**src/rtl/botoes_pkg.sv**
```systemverilog
// Shared definitions for the button front-end: channel state encoding,
// default timing constants and the command-id width helper.
package botoes_pkg;

  typedef enum logic [1:0] {
    SOLTO        = 2'd0,
    FILTRA_PRESS = 2'd1,
    PRESSIONADO  = 2'd2,
    FILTRA_SOLTA = 2'd3
  } estado_t;

  localparam int DEBOUNCE_CYC_DEF = 16;
  localparam int LONG_CYC_DEF     = 1000;

  function automatic int id_width(input int n);
    return (n <= 2) ? 1 : $clog2(n);
  endfunction

endpackage

```
**src/rtl/filtro_canal.sv**
```systemverilog
// One button channel: 2-FF synchroniser, debounce FSM and, with LONG_PRESS_EN,
// a saturating hold counter that defers the press event to the release.
module filtro_canal
  import botoes_pkg::*;
#(
  parameter int DEBOUNCE_CYC = DEBOUNCE_CYC_DEF
`ifdef LONG_PRESS_EN
  , parameter int LONG_CYC = LONG_CYC_DEF
`endif
) (
  input  logic clk,
  input  logic rst,
  input  logic b_raw,
  output logic press,
  output logic held,
  output logic long_press
);

  localparam logic [7:0] LIMITE = 8'(DEBOUNCE_CYC);

  logic       sync1_reg;
  logic       s_reg;
  estado_t    estado_reg;
  logic [7:0] cnt_reg;
  logic       press_reg;
  logic       held_reg;

  always_ff @(posedge clk) begin
    if (rst) begin
      sync1_reg <= 1'b1;
      s_reg     <= 1'b1;
    end else begin
      sync1_reg <= b_raw;
      s_reg     <= sync1_reg;
    end
  end

  always_ff @(posedge clk) begin
    if (rst) begin
      estado_reg <= SOLTO;
      cnt_reg    <= 8'd0;
      press_reg  <= 1'b0;
      held_reg   <= 1'b0;
    end else begin
      press_reg <= 1'b0;
      case (estado_reg)
        SOLTO: begin
          if (!s_reg) begin
            estado_reg <= FILTRA_PRESS;
            cnt_reg    <= 8'd1;
          end
        end
        FILTRA_PRESS: begin
          if (s_reg) begin
            estado_reg <= SOLTO;
            cnt_reg    <= 8'd0;
          end else if (cnt_reg == LIMITE) begin
            estado_reg <= PRESSIONADO;
            cnt_reg    <= 8'd0;
            held_reg   <= 1'b1;
`ifndef LONG_PRESS_EN
            press_reg  <= 1'b1;
`endif
          end else begin
            cnt_reg <= cnt_reg + 8'd1;
          end
        end
        PRESSIONADO: begin
          if (s_reg) begin
            estado_reg <= FILTRA_SOLTA;
            cnt_reg    <= 8'd1;
          end
        end
        FILTRA_SOLTA: begin
          if (!s_reg) begin
            estado_reg <= PRESSIONADO;
            cnt_reg    <= 8'd0;
          end else if (cnt_reg == LIMITE) begin
            estado_reg <= SOLTO;
            cnt_reg    <= 8'd0;
            held_reg   <= 1'b0;
`ifdef LONG_PRESS_EN
            press_reg  <= 1'b1;
`endif
          end else begin
            cnt_reg <= cnt_reg + 8'd1;
          end
        end
        default: begin
          estado_reg <= SOLTO;
          cnt_reg    <= 8'd0;
        end
      endcase
    end
  end

  assign press = press_reg;
  assign held  = held_reg;

`ifdef LONG_PRESS_EN
  localparam int HOLD_W = $clog2(LONG_CYC + 1);
  localparam logic [HOLD_W-1:0] HOLD_MAX = HOLD_W'(LONG_CYC);

  logic [HOLD_W-1:0] hold_reg;

  // Hold keeps its value through release so it is still valid when the event fires.
  always_ff @(posedge clk) begin
    if (rst) begin
      hold_reg <= '0;
    end else if (estado_reg == FILTRA_PRESS) begin
      hold_reg <= '0;
    end else if (estado_reg == PRESSIONADO && hold_reg != HOLD_MAX) begin
      hold_reg <= hold_reg + 1'b1;
    end
  end

  assign long_press = press_reg && (hold_reg >= HOLD_MAX);
`else
  assign long_press = 1'b0;
`endif

endmodule

```
**src/rtl/escalonador_botoes.sv**
```systemverilog
// Button front-end top: per-channel filters, one-deep pending queue per button
// and a round-robin valid/ready command port. Optional feature: LONG_PRESS_EN.
module escalonador_botoes
  import botoes_pkg::*;
#(
  parameter int N_BOTOES     = 3,
  parameter int DEBOUNCE_CYC = DEBOUNCE_CYC_DEF,
  parameter int LONG_CYC     = LONG_CYC_DEF,
  localparam int ID_W        = id_width(N_BOTOES)
) (
  input  logic                clk,
  input  logic                rst,
  input  logic [N_BOTOES-1:0] b_in,
  output logic                cmd_valid,
  input  logic                cmd_ready,
  output logic [ID_W-1:0]     cmd_id,
  output logic                cmd_long,
  output logic [N_BOTOES-1:0] btn_estado,
  output logic                perdido
);

  logic [N_BOTOES-1:0] press;
  logic [N_BOTOES-1:0] long_flag;
  logic [N_BOTOES-1:0] clr;
  logic [N_BOTOES-1:0] pending_reg, pending_next;
  logic [N_BOTOES-1:0] long_pend_reg, long_pend_next;
  logic [ID_W-1:0]     ptr_reg;
  logic [ID_W-1:0]     cmd_id_reg;
  logic [ID_W-1:0]     grant_id;
  logic                grant_found;
  logic                cmd_valid_reg;
  logic                cmd_long_reg;
  logic                perdido_reg;
  logic                drop;
  logic                accept;

  assign accept = cmd_valid_reg & cmd_ready;

  generate
    for (genvar gi = 0; gi < N_BOTOES; gi++) begin : g_canal
      filtro_canal #(
        .DEBOUNCE_CYC(DEBOUNCE_CYC)
`ifdef LONG_PRESS_EN
        , .LONG_CYC(LONG_CYC)
`endif
      ) u_filtro (
        .clk       (clk),
        .rst       (rst),
        .b_raw     (b_in[gi]),
        .press     (press[gi]),
        .held      (btn_estado[gi]),
        .long_press(long_flag[gi])
      );
      assign clr[gi] = accept && (cmd_id_reg == ID_W'(gi));
    end
  endgenerate

  // A press landing on the cycle its own channel is accepted re-queues, not drops.
  always_comb begin
    pending_next   = pending_reg & ~clr;
    long_pend_next = long_pend_reg;
    drop           = 1'b0;
    for (int i = 0; i < N_BOTOES; i++) begin
      if (press[i]) begin
        if (pending_next[i]) begin
          drop = 1'b1;
        end else begin
          pending_next[i]   = 1'b1;
          long_pend_next[i] = long_flag[i];
        end
      end
    end
  end

  always_comb begin
    grant_found = 1'b0;
    grant_id    = '0;
    for (int k = 0; k < N_BOTOES; k++) begin
      if (!grant_found && pending_reg[(int'(ptr_reg) + k) % N_BOTOES]) begin
        grant_found = 1'b1;
        grant_id    = ID_W'((int'(ptr_reg) + k) % N_BOTOES);
      end
    end
  end

  always_ff @(posedge clk) begin
    if (rst) begin
      pending_reg   <= '0;
      long_pend_reg <= '0;
      ptr_reg       <= '0;
      cmd_valid_reg <= 1'b0;
      cmd_id_reg    <= '0;
      cmd_long_reg  <= 1'b0;
      perdido_reg   <= 1'b0;
    end else begin
      pending_reg   <= pending_next;
      long_pend_reg <= long_pend_next;
      perdido_reg   <= drop;
      if (accept) begin
        cmd_valid_reg <= 1'b0;
        ptr_reg       <= (cmd_id_reg == ID_W'(N_BOTOES - 1)) ? '0 : cmd_id_reg + 1'b1;
      end else if (!cmd_valid_reg && grant_found) begin
        cmd_valid_reg <= 1'b1;
        cmd_id_reg    <= grant_id;
        cmd_long_reg  <= long_pend_reg[grant_id];
      end
    end
  end

  assign cmd_valid = cmd_valid_reg;
  assign cmd_id    = cmd_id_reg;
  assign cmd_long  = cmd_long_reg;
  assign perdido   = perdido_reg;

endmodule

```
**config.mk**
```make
export PLATFORM = ihp-sg13g2
export DESIGN_NAME = escalonador_botoes
export DESIGN_NICKNAME = d
export VERILOG_FILES = /design/src/rtl/botoes_pkg.sv /design/src/rtl/filtro_canal.sv /design/src/rtl/escalonador_botoes.sv
export SDC_FILE = /design/constraint.sdc
export NUM_CORES = 1
export LEC_CHECK = 0
export ABC_AREA = 0
export BUFFER_PORTS_ARGS = -buffer_cell sg13g2_buf_2
export CELL_PAD_IN_SITES_DETAIL_PLACEMENT = 1
export CELL_PAD_IN_SITES_GLOBAL_PLACEMENT = 2
export CORE_ASPECT_RATIO = 2
export CORE_UTILIZATION = 41
export DETAILED_ROUTE_END_ITERATION = 16
export HOLD_SLACK_MARGIN = 0.06
export PLACE_DENSITY_LB_ADDON = 0.1
export RECOVER_POWER = 25
export REMOVE_ABC_BUFFERS = 1
export SYNTH_ARGS = -nofsm -noshare
export SYNTH_HDL_FRONTEND = slang
export SYNTH_SLANG_ARGS = --single-unit
```
**constraint.sdc**
```tcl
create_clock -name clk -period 1.14 [get_ports clk]
set_input_delay 0.342 -clock clk [delete_from_list [all_inputs] [get_ports clk]]
set_output_delay 0.342 -clock clk [all_outputs]
set_load 0.02 [all_outputs]
```
* Yosys cells after proc, flatten, opt, wreduce, memory -nomap -nowiden
Cells that the tools add are included.
** Operators by class
- Bitwise gates (word level) :: 7
- Reduce and logical (&&, ||, !) cells :: 30
- Multipliers :: 0
- Mux-type cells :: 84
- Shift operators :: 0
- Div/mod/pow operators :: 3
- $lt $le $gt $ge :: 4
- Eq/ne operators :: 38
- Add/subtract/negate cells :: 6
** Operators with widths (count)
- 8-bit two-way mux :: 15
- 32-bit by 4-bit less-than comparator with 1-bit output (second input constant) :: 3
- 8-bit one-hot mux with 4 select lines :: 3
- 32-bit by 3-bit modulo with 32-bit output (second input constant) :: 2
- 2-bit two-way mux :: 22
- 1-bit two-way mux :: 34
- 3-bit by 3-bit modulo with 32-bit output (second input constant) :: 1
- 8-bit by 1-bit adder with 8-bit output (second input constant) :: 3
- 8-bit by 5-bit == test with 1-bit output (second input constant) :: 3
- 2-bit by 1-bit != test with 1-bit output (second input constant) :: 12
- 2-bit one-hot mux with 4 select lines :: 3
- 5-bit AND reduction :: 3
- 2-bit == test (second input constant) :: 7
- 2-bit != test (second input constant) :: 6
- 4-bit AND reduction :: 3
- 3-bit by 1-bit != test with 1-bit output (second input constant) :: 3
- 3-bit != test (second input constant) :: 3
- 3-bit OR reduction :: 3
- 1-bit binary-select mux with 2-bit select :: 4
- 2-bit by 1-bit == test with 1-bit output (second input constant) :: 4
- 2-bit zero test :: 4
- 2-bit AND reduction :: 4
- 1-bit logical AND :: 6
- 1-bit one-hot mux with 2 select lines :: 3
- 11 further kinds :: 18
** Word-level totals
- Output and inout bits :: 8
- Register bits after elaboration :: 52
- Latch bits :: 0
- RAM bits :: 0
- Memories kept :: 0
- Memory bits (read-only) :: 0

* Longest topological paths before layout
Gate-level depths: netlist of the first run.
- Depth after elaboration :: 13
- Depth in mapped cells :: 5
- Depth with buffers taken out :: 4

* Hierarchy
A second synthesis of the first run with hierarchy kept.
** Unflattened totals
- Cells, all modules :: 314
- Area total of the unflattened synthesis :: 5214.5 um^2
** By module, submodules not included
- filtro_canal at g_canal[0].u_filtro ... :: area an instance 1308.2 um^2, instances 2, cells an instance 78
- escalonador_botoes :: area an instance 1333.5 um^2, instances 1, cells an instance 88
- filtro_canal at g_canal[1].u_filtro :: area an instance 1264.6 um^2, instances 1, cells an instance 70

* Worst setup path after synthesis of the first run
OpenSTA, ideal clock, no wires.
- Path kind :: in2reg
- Start :: input port rst
- End :: register g_canal[0].u_filtro.held_reg
- Stages :: 5
- Slack :: 73 ps
- Arrival time :: 943 ps
- Library setup time :: 124 ps
- Cell sequence :: buf_1 -> inv_1 -> buf_1 -> and3_1 -> or4_1
** RTL lines
- start: declaration :: RTL line escalonador_botoes.sv:12 : input logic rst,
- end signal: assignment :: RTL line filtro_canal.sv:43 : held_reg <= 1'b0;
- end signal: assignment :: RTL line filtro_canal.sv:60 : held_reg <= 1'b1;
- end signal: assignment :: RTL line filtro_canal.sv:81 : held_reg <= 1'b0;
- end: declaration :: RTL line filtro_canal.sv:26 : logic held_reg;

* Worst setup path after layout of the first run
- Start :: register g_canal[2].u_filtro.cnt_reg[1]
- End :: register g_canal[2].u_filtro.estado_reg[1]
** Between the ends
- Word-level cells in the longest chain between the ends :: 3
- Elaborated cells on any way between the ends :: 4
- Those cells by class :: eq/ne (3); reduce/logical (1)
** Ends and longest elaborated chain
- start: declaration :: RTL line filtro_canal.sv:24 : logic [7:0] cnt_reg;
- start signal: assignment :: RTL line filtro_canal.sv:65 : cnt_reg <= cnt_reg + 8'd1;
- start signal: assignment :: RTL line filtro_canal.sv:86 : cnt_reg <= cnt_reg + 8'd1;
- 8-bit by 5-bit == test with 1-bit output * :: RTL line filtro_canal.sv:57, filtro_canal.sv:78
- 3-bit != test (no source line) or 3-bit by 1-bit != test with 1-bit output (tied branches)
- 4-bit AND reduction (no source line) *
- end signal: assignment :: RTL line filtro_canal.sv:55 : estado_reg <= SOLTO;
- end signal: assignment :: RTL line filtro_canal.sv:58 : estado_reg <= PRESSIONADO;
- end signal: assignment :: RTL line filtro_canal.sv:79 : estado_reg <= SOLTO;
- end: declaration :: RTL line filtro_canal.sv:23 : estado_t estado_reg;
Every way passes the cells marked *; elsewhere a longest branch is shown, timed or not.
A chain may end at the register's enable or synchronous reset.

==> results by group, run 1 <==
Run status
  – Status: completed

Layout
  – Multi-input combinational cell area: roughly 2100 µm²
  – Most frequent cells in the layout: tiehi (51), dfrbpq_1 (50), buf_1 (36)
  – Fin nets: about 390
  – Antenna diodes: 0
  – Design area: approximately 5700 µm²
  – Commonest non-fill, non-tap cell in the layout: tiehi
  – Share of post-route cells with drive strength above 1: slightly below 7%
  – Fillcell total: 835
  – Area growth syn-to-layout: 18.4%
  – Reg area: ~2500 µm²
  – Max reg flops: 24

Floorplanning
  – Well Taps: 0
  – Initial Utilization: 41.8%
  – I/O pins: 14
  – Die Y-Extent: about 190 µm
  – Die area: 21000 µm²
  – Core ar.: 11500 µm²
  – Die Span X: 112 µm
  – Rows: 40

Detailed routing
  – WL/cell: 21.5 µm
  – Number of remaining DRC errors: 0
  – Via count: ~2200
  – Via density: between 5 and 6
  – Detailed Routing Iterations Pass 1: 4
  – Final wirelength: between 8000 and 9000 µm
  – Post-route ant nets: 0
  – Starting DRT DRC Count: about 160

STA
  – Max-fanout violation count: 0
  – Final max-slew violation count: 0
  – Fin. Hold Viols: 0
  – RSZ-0062 raised after global routing: no
  – Period utilization: 91.8%
  – Final min period: roughly 1.0 ns
  – Final setup violation count: 0
  – FMAX: 955 MHz
  – Setup TNS: 0 ns
  – Relative slew margins: between 80 and 90%
  – Clk_skew: 0.00371 ns
  – Worst-margin pin slew: 0.337 ns

CTS
  – CTS buffer count: 9
  – Worst-skew pair later-pin latency: 0.18 ns
  – Clk root buf: buf_8
  – CTS tree: built
  – Clock Tree Buf Depth: 2
  – Clock Sink Count: 51
  – H-tree Lvls: 3
  – Register clock-pin slew on the reported worst setup and hold paths: 0.03 ns

Global routing
  – Total congestion overflow: 0
  – First-pass GRT wire length: 14200 µm
  – GRT Overall Usage: 6.14%
  – Largest net degree at the start of global routing: 9
  – Vias in the first global route: 2281
  – Initial antenna violation count: 0

Logic synthesis
  – Top area cells in the synthesized netlist: dfrbpq_1 (52%), a21oi_1 (5.3%), nor2_1 (3.8%), nand4_1 (3.4%), xnor2_1 (3.3%)
  – Yosys reg bits: 51
  – Synth warn: 1
  – Sequential fraction of the synthesis area: approximately half
  – Syn_area_per_cell: 16.6 µm²
  – Synth top area share: 51.8%
  – Synth Instances: 291
  – Yosys cell types: 30
  – Largest area contributor in the netlist: dfrbpq_1
  – Mapped Area: between 4000 and 5000 µm²

Hold path
  – Min-delay src: g_canal[0].u_filtro.sync1_reg$_SDFF_PP1_
  – Hold path endpoint: g_canal[0].u_filtro.s_reg$_SDFF_PP1_
  – HP Class: flip-flop to flip-flop
  – Hold depth: 1

Critical path
  – Critical Path Source Type: flip-flop
  – Req. time, crit path: 1.20 ns
  – Reg-to-Reg Start: g_canal[2].u_filtro.cnt_reg[1]$_SDFFE_PP0P_
  – Worst-path fanout max: 7
  – R2R setup slack: 0.09 ns
  – Crit end category: flip-flop
  – Worst setup path category: flip-flop to flip-flop
  – Critical path origin: g_canal[2].u_filtro.cnt_reg[1]$_SDFFE_PP0P_
  – R2R depth: 4
  – Critical R2R Capture: g_canal[2].u_filtro.estado_reg[1]$_SDFFE_PP0P_
  – Critical Path AT: 1.10 ns

Placed design
  – DP HPWL: between 6000 and 7000 µm
  – Port Buf Inserts: 12
  – Placed standard-cell area: 5460 µm²
  – GPL Wtd Cong: 0.454

Power and ir drop
  – Static Leak: between 300 and 400 nW
  – Peak supply drop: 0.0160 V
  – PwrDens: 642 nW/µm²

Flow run
  – Total of max-cap violations: 0
-- cell type report --
| type | instances | share of cell area (%) |
|---|---|---|
| clock inverters | 5 | 0.477 |
| inverters | 16 | 1.53 |
| repair buffers | 48 | 6.49 |
| tie cells | 52 | 6.62 |
| clock buffers | 9 | 3.72 |
| flip-flops and latches | 51 | 43.8 |
| multi-input cells | 210 | 37.3 |
-- synth_stat cells --
cell / number
xnor2_1: 11
inv_1: 16
buf_2: 1
nand3_1: 17
or2_1: 9
xor2_1: 7
nand2_1: 14
nor3_1: 12
nand4_1: 15
dfrbpq_1: 51
nor2_1: 25
a221oi_1: 1
and2_1: 7
mux2_1: 2
or2_2: 1
nand3b_1: 9
nand2b_1: 6
a21oi_1: 28
o21ai_1: 13
tielo: 1
and4_1: 2
tiehi: 1
and3_1: 5
a22oi_1: 6
nor4_1: 2
nor2b_1: 9
buf_1: 11
a21o_1: 1
or4_1: 5
nor4_2: 3
-- timing repair --
item                       CTS  global route
gates resized for setup      0             4
setup endpoints to repair    0             4
setup buffers                0             1
hold buffers                 0             0
-- layer usage --
metal   routed length, µm  vias to the layer above  track usage (%)
Metal1                  -                     1208                -
Metal2               5390                      986             18.1
Metal3               2960                       16             7.62
Metal4                 70                        0                0
Metal5                  0                        -                0
-- kinds of logic (layout without fill, tap and decap cells) --
| logic type | Yosys count | count (layout) | share of synthesized area (%) |
|---|---|---|---|
| muxes | 2 | 2 | 0.753 |
| DFF | 51 | 51 | 51.8 |
| other | 2 | 52 | 0.301 |
| xor gates and xnor gates | 18 | 18 | 5.42 |
| buffers and inverters | 28 | 78 | 3.65 |
| and+or+nand+nor | 141 | 141 | 28.4 |
| AOI/OAI and AO/OA | 49 | 49 | 9.63 |
-- per-stage QoR --
stage,total power [mW],instances,hold WS [ns],utilization (%),worst slack (ns)
after floorplan,2.56,329,0.259,-,0.111
final,3.66,391,0.282,49.4,0.0933
after detailed placement,2.63,376,0.272,47.3,0.0548
after CTS,3.69,390,0.285,49.4,0.0282
after global routing,3.79,391,0.296,49.4,0.00262
after global placement,2.62,376,0.271,47.3,0.0678
-- critical path: stages, from the launching register on --
cell	delay, ns
dfrbpq_1	0.23
or4_1	0.24
nor4_2	0.19
mux2_1	0.21
nor2_1	0.05
-- power breakdown --
| part | switching (mW) | internal [mW] |
|---|---|---|
| clock | 0.463 | 0.594 |
| sequential | 0.0154 | 2.44 |
| combinational | 0.0947 | 0.0503 |
| total | 0.573 | 3.09 |
-- worst max-delay path by stage --
stage                                                     end  cells after the start
6_report       g_canal[2].u_filtro.estado_reg[1]$_SDFFE_PP0P_                      4
5_1_grt                 g_canal[0].u_filtro.held$_SDFFE_PP0P_                      5
4_1_cts                 g_canal[0].u_filtro.held$_SDFFE_PP0P_                      5
3_5_place_dp      g_canal[1].u_filtro.cnt_reg[7]$_SDFFE_PP0P_                      5
3_3_place_gp      g_canal[1].u_filtro.cnt_reg[7]$_SDFFE_PP0P_                      5
2_1_floorplan           g_canal[0].u_filtro.held$_SDFFE_PP0P_                      4
No activity file was read; power rests on OpenSTA's default activity.
==> run 2: changes to the inputs <==
Settings changed: CTS_BUF_LIST set to sg13g2_buf_16.
Clock period 1.14 ns to 1.05 ns, I/O delays scaled along.
==> run 2 against run 1 <==
Clock power grew 74%; setup slack lost 0.050 ns; worst hold slack lost 0.0020 ns; total power grew 28%; combinational power grew 14%; routed wire length grew 1.7%; die area is the same; first-iteration DRC count shrank 43%; core utilization grew 3.0 points; clock-buffer cell count is the same.
==> results by group, run 2 (synthesis gave the netlist of run 1 again) <==
Layout
  – Multi-input combinational cell area: 2150 µm² (+0.94%)
  – Share of post-route cells with drive strength above 1: 10.4% (+3.5 points)
  – Most frequent cells in the layout: tiehi (51), dfrbpq_1 (47), buf_1 (39)
  – Layout Utilization: 52.4% (+3.0 points)
  – Fillcell total: 809 (-3.1%)
  – Fin nets: 405 (+2.8%)
  – Max reg flops: 24 (unchanged)
  – Commonest non-fill, non-tap cell in the layout: tiehi
  – Area growth syn-to-layout: 25.5%
  – Antenna diodes: 0 (unchanged)
  – Design area: 6050 µm² (+6.0%)
  – Reg area: 2510 µm² (+0.22%)

Critical path
  – R2R depth: 4 (unchanged)
  – Delay-heaviest family, CP: simple AND/OR/NAND/NOR gates
  – R2R setup slack: 0.04 ns (-0.05 ns)
  – Reg-to-Reg Start: g_canal[2].u_filtro.cnt_reg[1]$_SDFFE_PP0P_
  – CP peak stage delay: 0.24 ns (about the same)
  – Critical path origin: g_canal[2].u_filtro.cnt_reg[1]$_SDFFE_PP0P_
  – Worst-path fanout max: 4 (-3)
  – Worst setup path category: flip-flop to flip-flop
  – Critical Path Slowest Stage Cell: or4_1
  – WP buf/inv: 0 (unchanged)
  – Critical Path Source Type: flip-flop
  – Req. time, crit path: 1.09 ns (-0.11 ns)
  – Critical Path AT: 1.05 ns (-0.05 ns)
  – Worst-path cell chain: or4_1, nor4_2, mux2_1, nor2_1
  – Critical R2R Capture: g_canal[2].u_filtro.estado_reg[1]$_SDFFE_PP0P_
  – Crit end category: flip-flop

Placed design
  – Placed standard-cell area: 5530 µm² (+1.4%)
  – Port Buf Inserts: 12 (unchanged)
  – Pre-CTS WS: -0.00442 ns (-0.0592 ns)
  – DP HPWL: 6660 µm (+3.3%)
  – GPL Wtd Cong: 0.456 (+0.29%)

Global routing
  – Initial antenna violation count: 0 (unchanged)
  – Total congestion overflow: 0 (unchanged)
  – GRT Overall Usage: 6.02% (-0.11 points)
  – Largest net degree at the start of global routing: 9 (unchanged)
  – Vias in the first global route: 2260 (-0.92%)
  – First-pass GRT wire length: 13900 µm (-1.7%)

Floorplanning
  – Die area: 21000 µm² (unchanged)
  – Die Span X: 112 µm (unchanged)
  – Die Y-Extent: 188 µm (unchanged)
  – I/O pins: 14 (unchanged)
  – Initial Utilization: 41.8% (unchanged)
  – Well Taps: 0 (unchanged)
  – Core ar.: 11500 µm² (unchanged)
  – Rows: 40 (unchanged)

CTS
  – CTS buffer count: 9 (unchanged)
  – CTS tree: built
  – Clock Sink Count: 51 (unchanged)
  – Register clock-pin slew on the reported worst setup and hold paths: 0.02 ns (about the same)
  – Clock Tree Buf Depth: 2 (unchanged)
  – Clk root buf: buf_16
  – Worst-skew pair later-pin latency: 0.16 ns (-0.02 ns)
  – H-tree Lvls: 3 (unchanged)
  – CTS hold repair buffers: 0 (unchanged)

Run status
  – Status: completed

Hold path
  – Min-delay src: g_canal[0].u_filtro.sync1_reg$_SDFF_PP1_
  – Hold path endpoint: g_canal[0].u_filtro.s_reg$_SDFF_PP1_
  – HP Class: flip-flop to flip-flop
  – Hold depth: 1 (unchanged)

STA
  – Max-fanout violation count: 0 (unchanged)
  – Worst setup margin: 0.0429 ns (-0.0504 ns)
  – Clk_skew: 0.00385 ns (+0.000138 ns)
  – Relative slew margins: 91.0% (+4.4 points)
  – Final min period: 1.01 ns (-0.0396 ns)
  – Fin. Hold Viols: 0 (unchanged)
  – Period utilization: 95.9% (+4.1 points)
  – FMAX: 993 MHz (+3.9%)
  – Final setup violation count: 0 (unchanged)
  – Worst-margin pin slew: 0.226 ns (-0.111 ns)
  – Final max-slew violation count: 0 (unchanged)
  – RSZ-0062 raised after global routing: yes

Power and ir drop
  – P_int: 3.98 mW (+29%)
  – Clock network fraction of total power: 39.2% (+10 points)
  – PwrDens: 773 nW/µm² (+20%)
  – Sw Ratio: 14.9% (-0.70 points)
  – Net Sw Power: 699 µW (+22%)
  – Peak supply drop: 0.00973 V (-39%)
  – Seq pwr share: 57.2% (-10 points)
  – Static Leak: 333 nW (-3.5%)
  – Comb power frac: 3.5% (-0.5 points)

Detailed routing
  – Via density: 5.46 (-3.4%)
  – Via count: 2194 (-0.72%)
  – WL/cell: 21.3 µm (-1.1%)
  – Post-route ant nets: 0 (unchanged)
  – Number of remaining DRC errors: 0 (unchanged)
  – Detailed Routing Iterations Pass 1: 4 (unchanged)
  – Starting DRT DRC Count: 92 (-43%)
  – Final wirelength: 8560 µm (+1.7%)

Flow run
  – Total of max-cap violations: 0 (unchanged)
==> run 2: changes by cell type in the layout (fill, tap and decap cells not counted), sizes merged <==
cell | previous run | this run
buf | 57 | 68
==> run 2: power groups by stage <==
| stage | registers [mW] | logic [mW] | clock network, mW |
|---|---|---|---|
| after global placement | 2.70 | 0.160 | 0 |
| after detailed placement | 2.70 | 0.163 | 0 |
| after global routing | 2.68 | 0.187 | 1.94 |
| after floorplan | 2.71 | 0.0726 | 0 |
| final | 2.68 | 0.165 | 1.84 |
| after CTS | 2.68 | 0.164 | 1.87 |
==> run 2: worst max-delay path by stage <==
stage | endpoint | slack, ns | cells past startpoint
finish | g_canal[2].u_filtro.estado_reg[1]$_SDFFE_PP0P_ | 0.04 | 4
global route | g_canal[2].u_filtro.estado_reg[1]$_SDFFE_PP0P_ | -0.03 | 4
CTS | g_canal[2].u_filtro.estado_reg[1]$_SDFFE_PP0P_ | 0.01 | 4
detailed placement | g_canal[1].u_filtro.cnt_reg[6]$_SDFFE_PP0P_ | -0.004 | 5
global placement | g_canal[1].u_filtro.cnt_reg[7]$_SDFFE_PP0P_ | -0.02 | 5
floorplan | g_canal[0].u_filtro.held$_SDFFE_PP0P_ | 0.02 | 4
==> run 2: through the flow <==
stage / instances / TNS [ns] / power [mW] / hold WS (ns)
detailed placement: 383 / -0.00442 / 2.86 / 0.273
CTS: 397 / 0 / 4.71 / 0.282
global route: 402 / -0.0269 / 4.81 / 0.295
floorplan: 329 / 0 / 2.78 / 0.259
global placement: 383 / -0.0423 / 2.86 / 0.271
finish: 402 / 0 / 4.68 / 0.280
==> run 2: timing repair <==
| action | 4_1_cts | 5_1_grt |
|---|---|---|
| setup buffers | 0 | 5 |
| pin swaps | 0 | 7 |
| endpoints found under the setup margin | 2 | 13 |
| gates resized for setup | 2 | 15 |
==> run 2: layer usage <==
metal	up-vias	global-route usage (%)	routed length [µm]
Metal1	1237	-	-
Metal2	940	18.2	5650
Metal3	17	7.17	2820
Metal4	0	0	88
Metal5	-	0	0
==> run 2: cell type report <==
type	instances	share of cell area (%)
clock buffers	9	6.75
clock inverters	5	0.450
inverters	16	1.44
multi-input cells	210	35.5
flip-flops and latches	51	41.4
tie cells	52	6.24
repair buffers	59	8.16
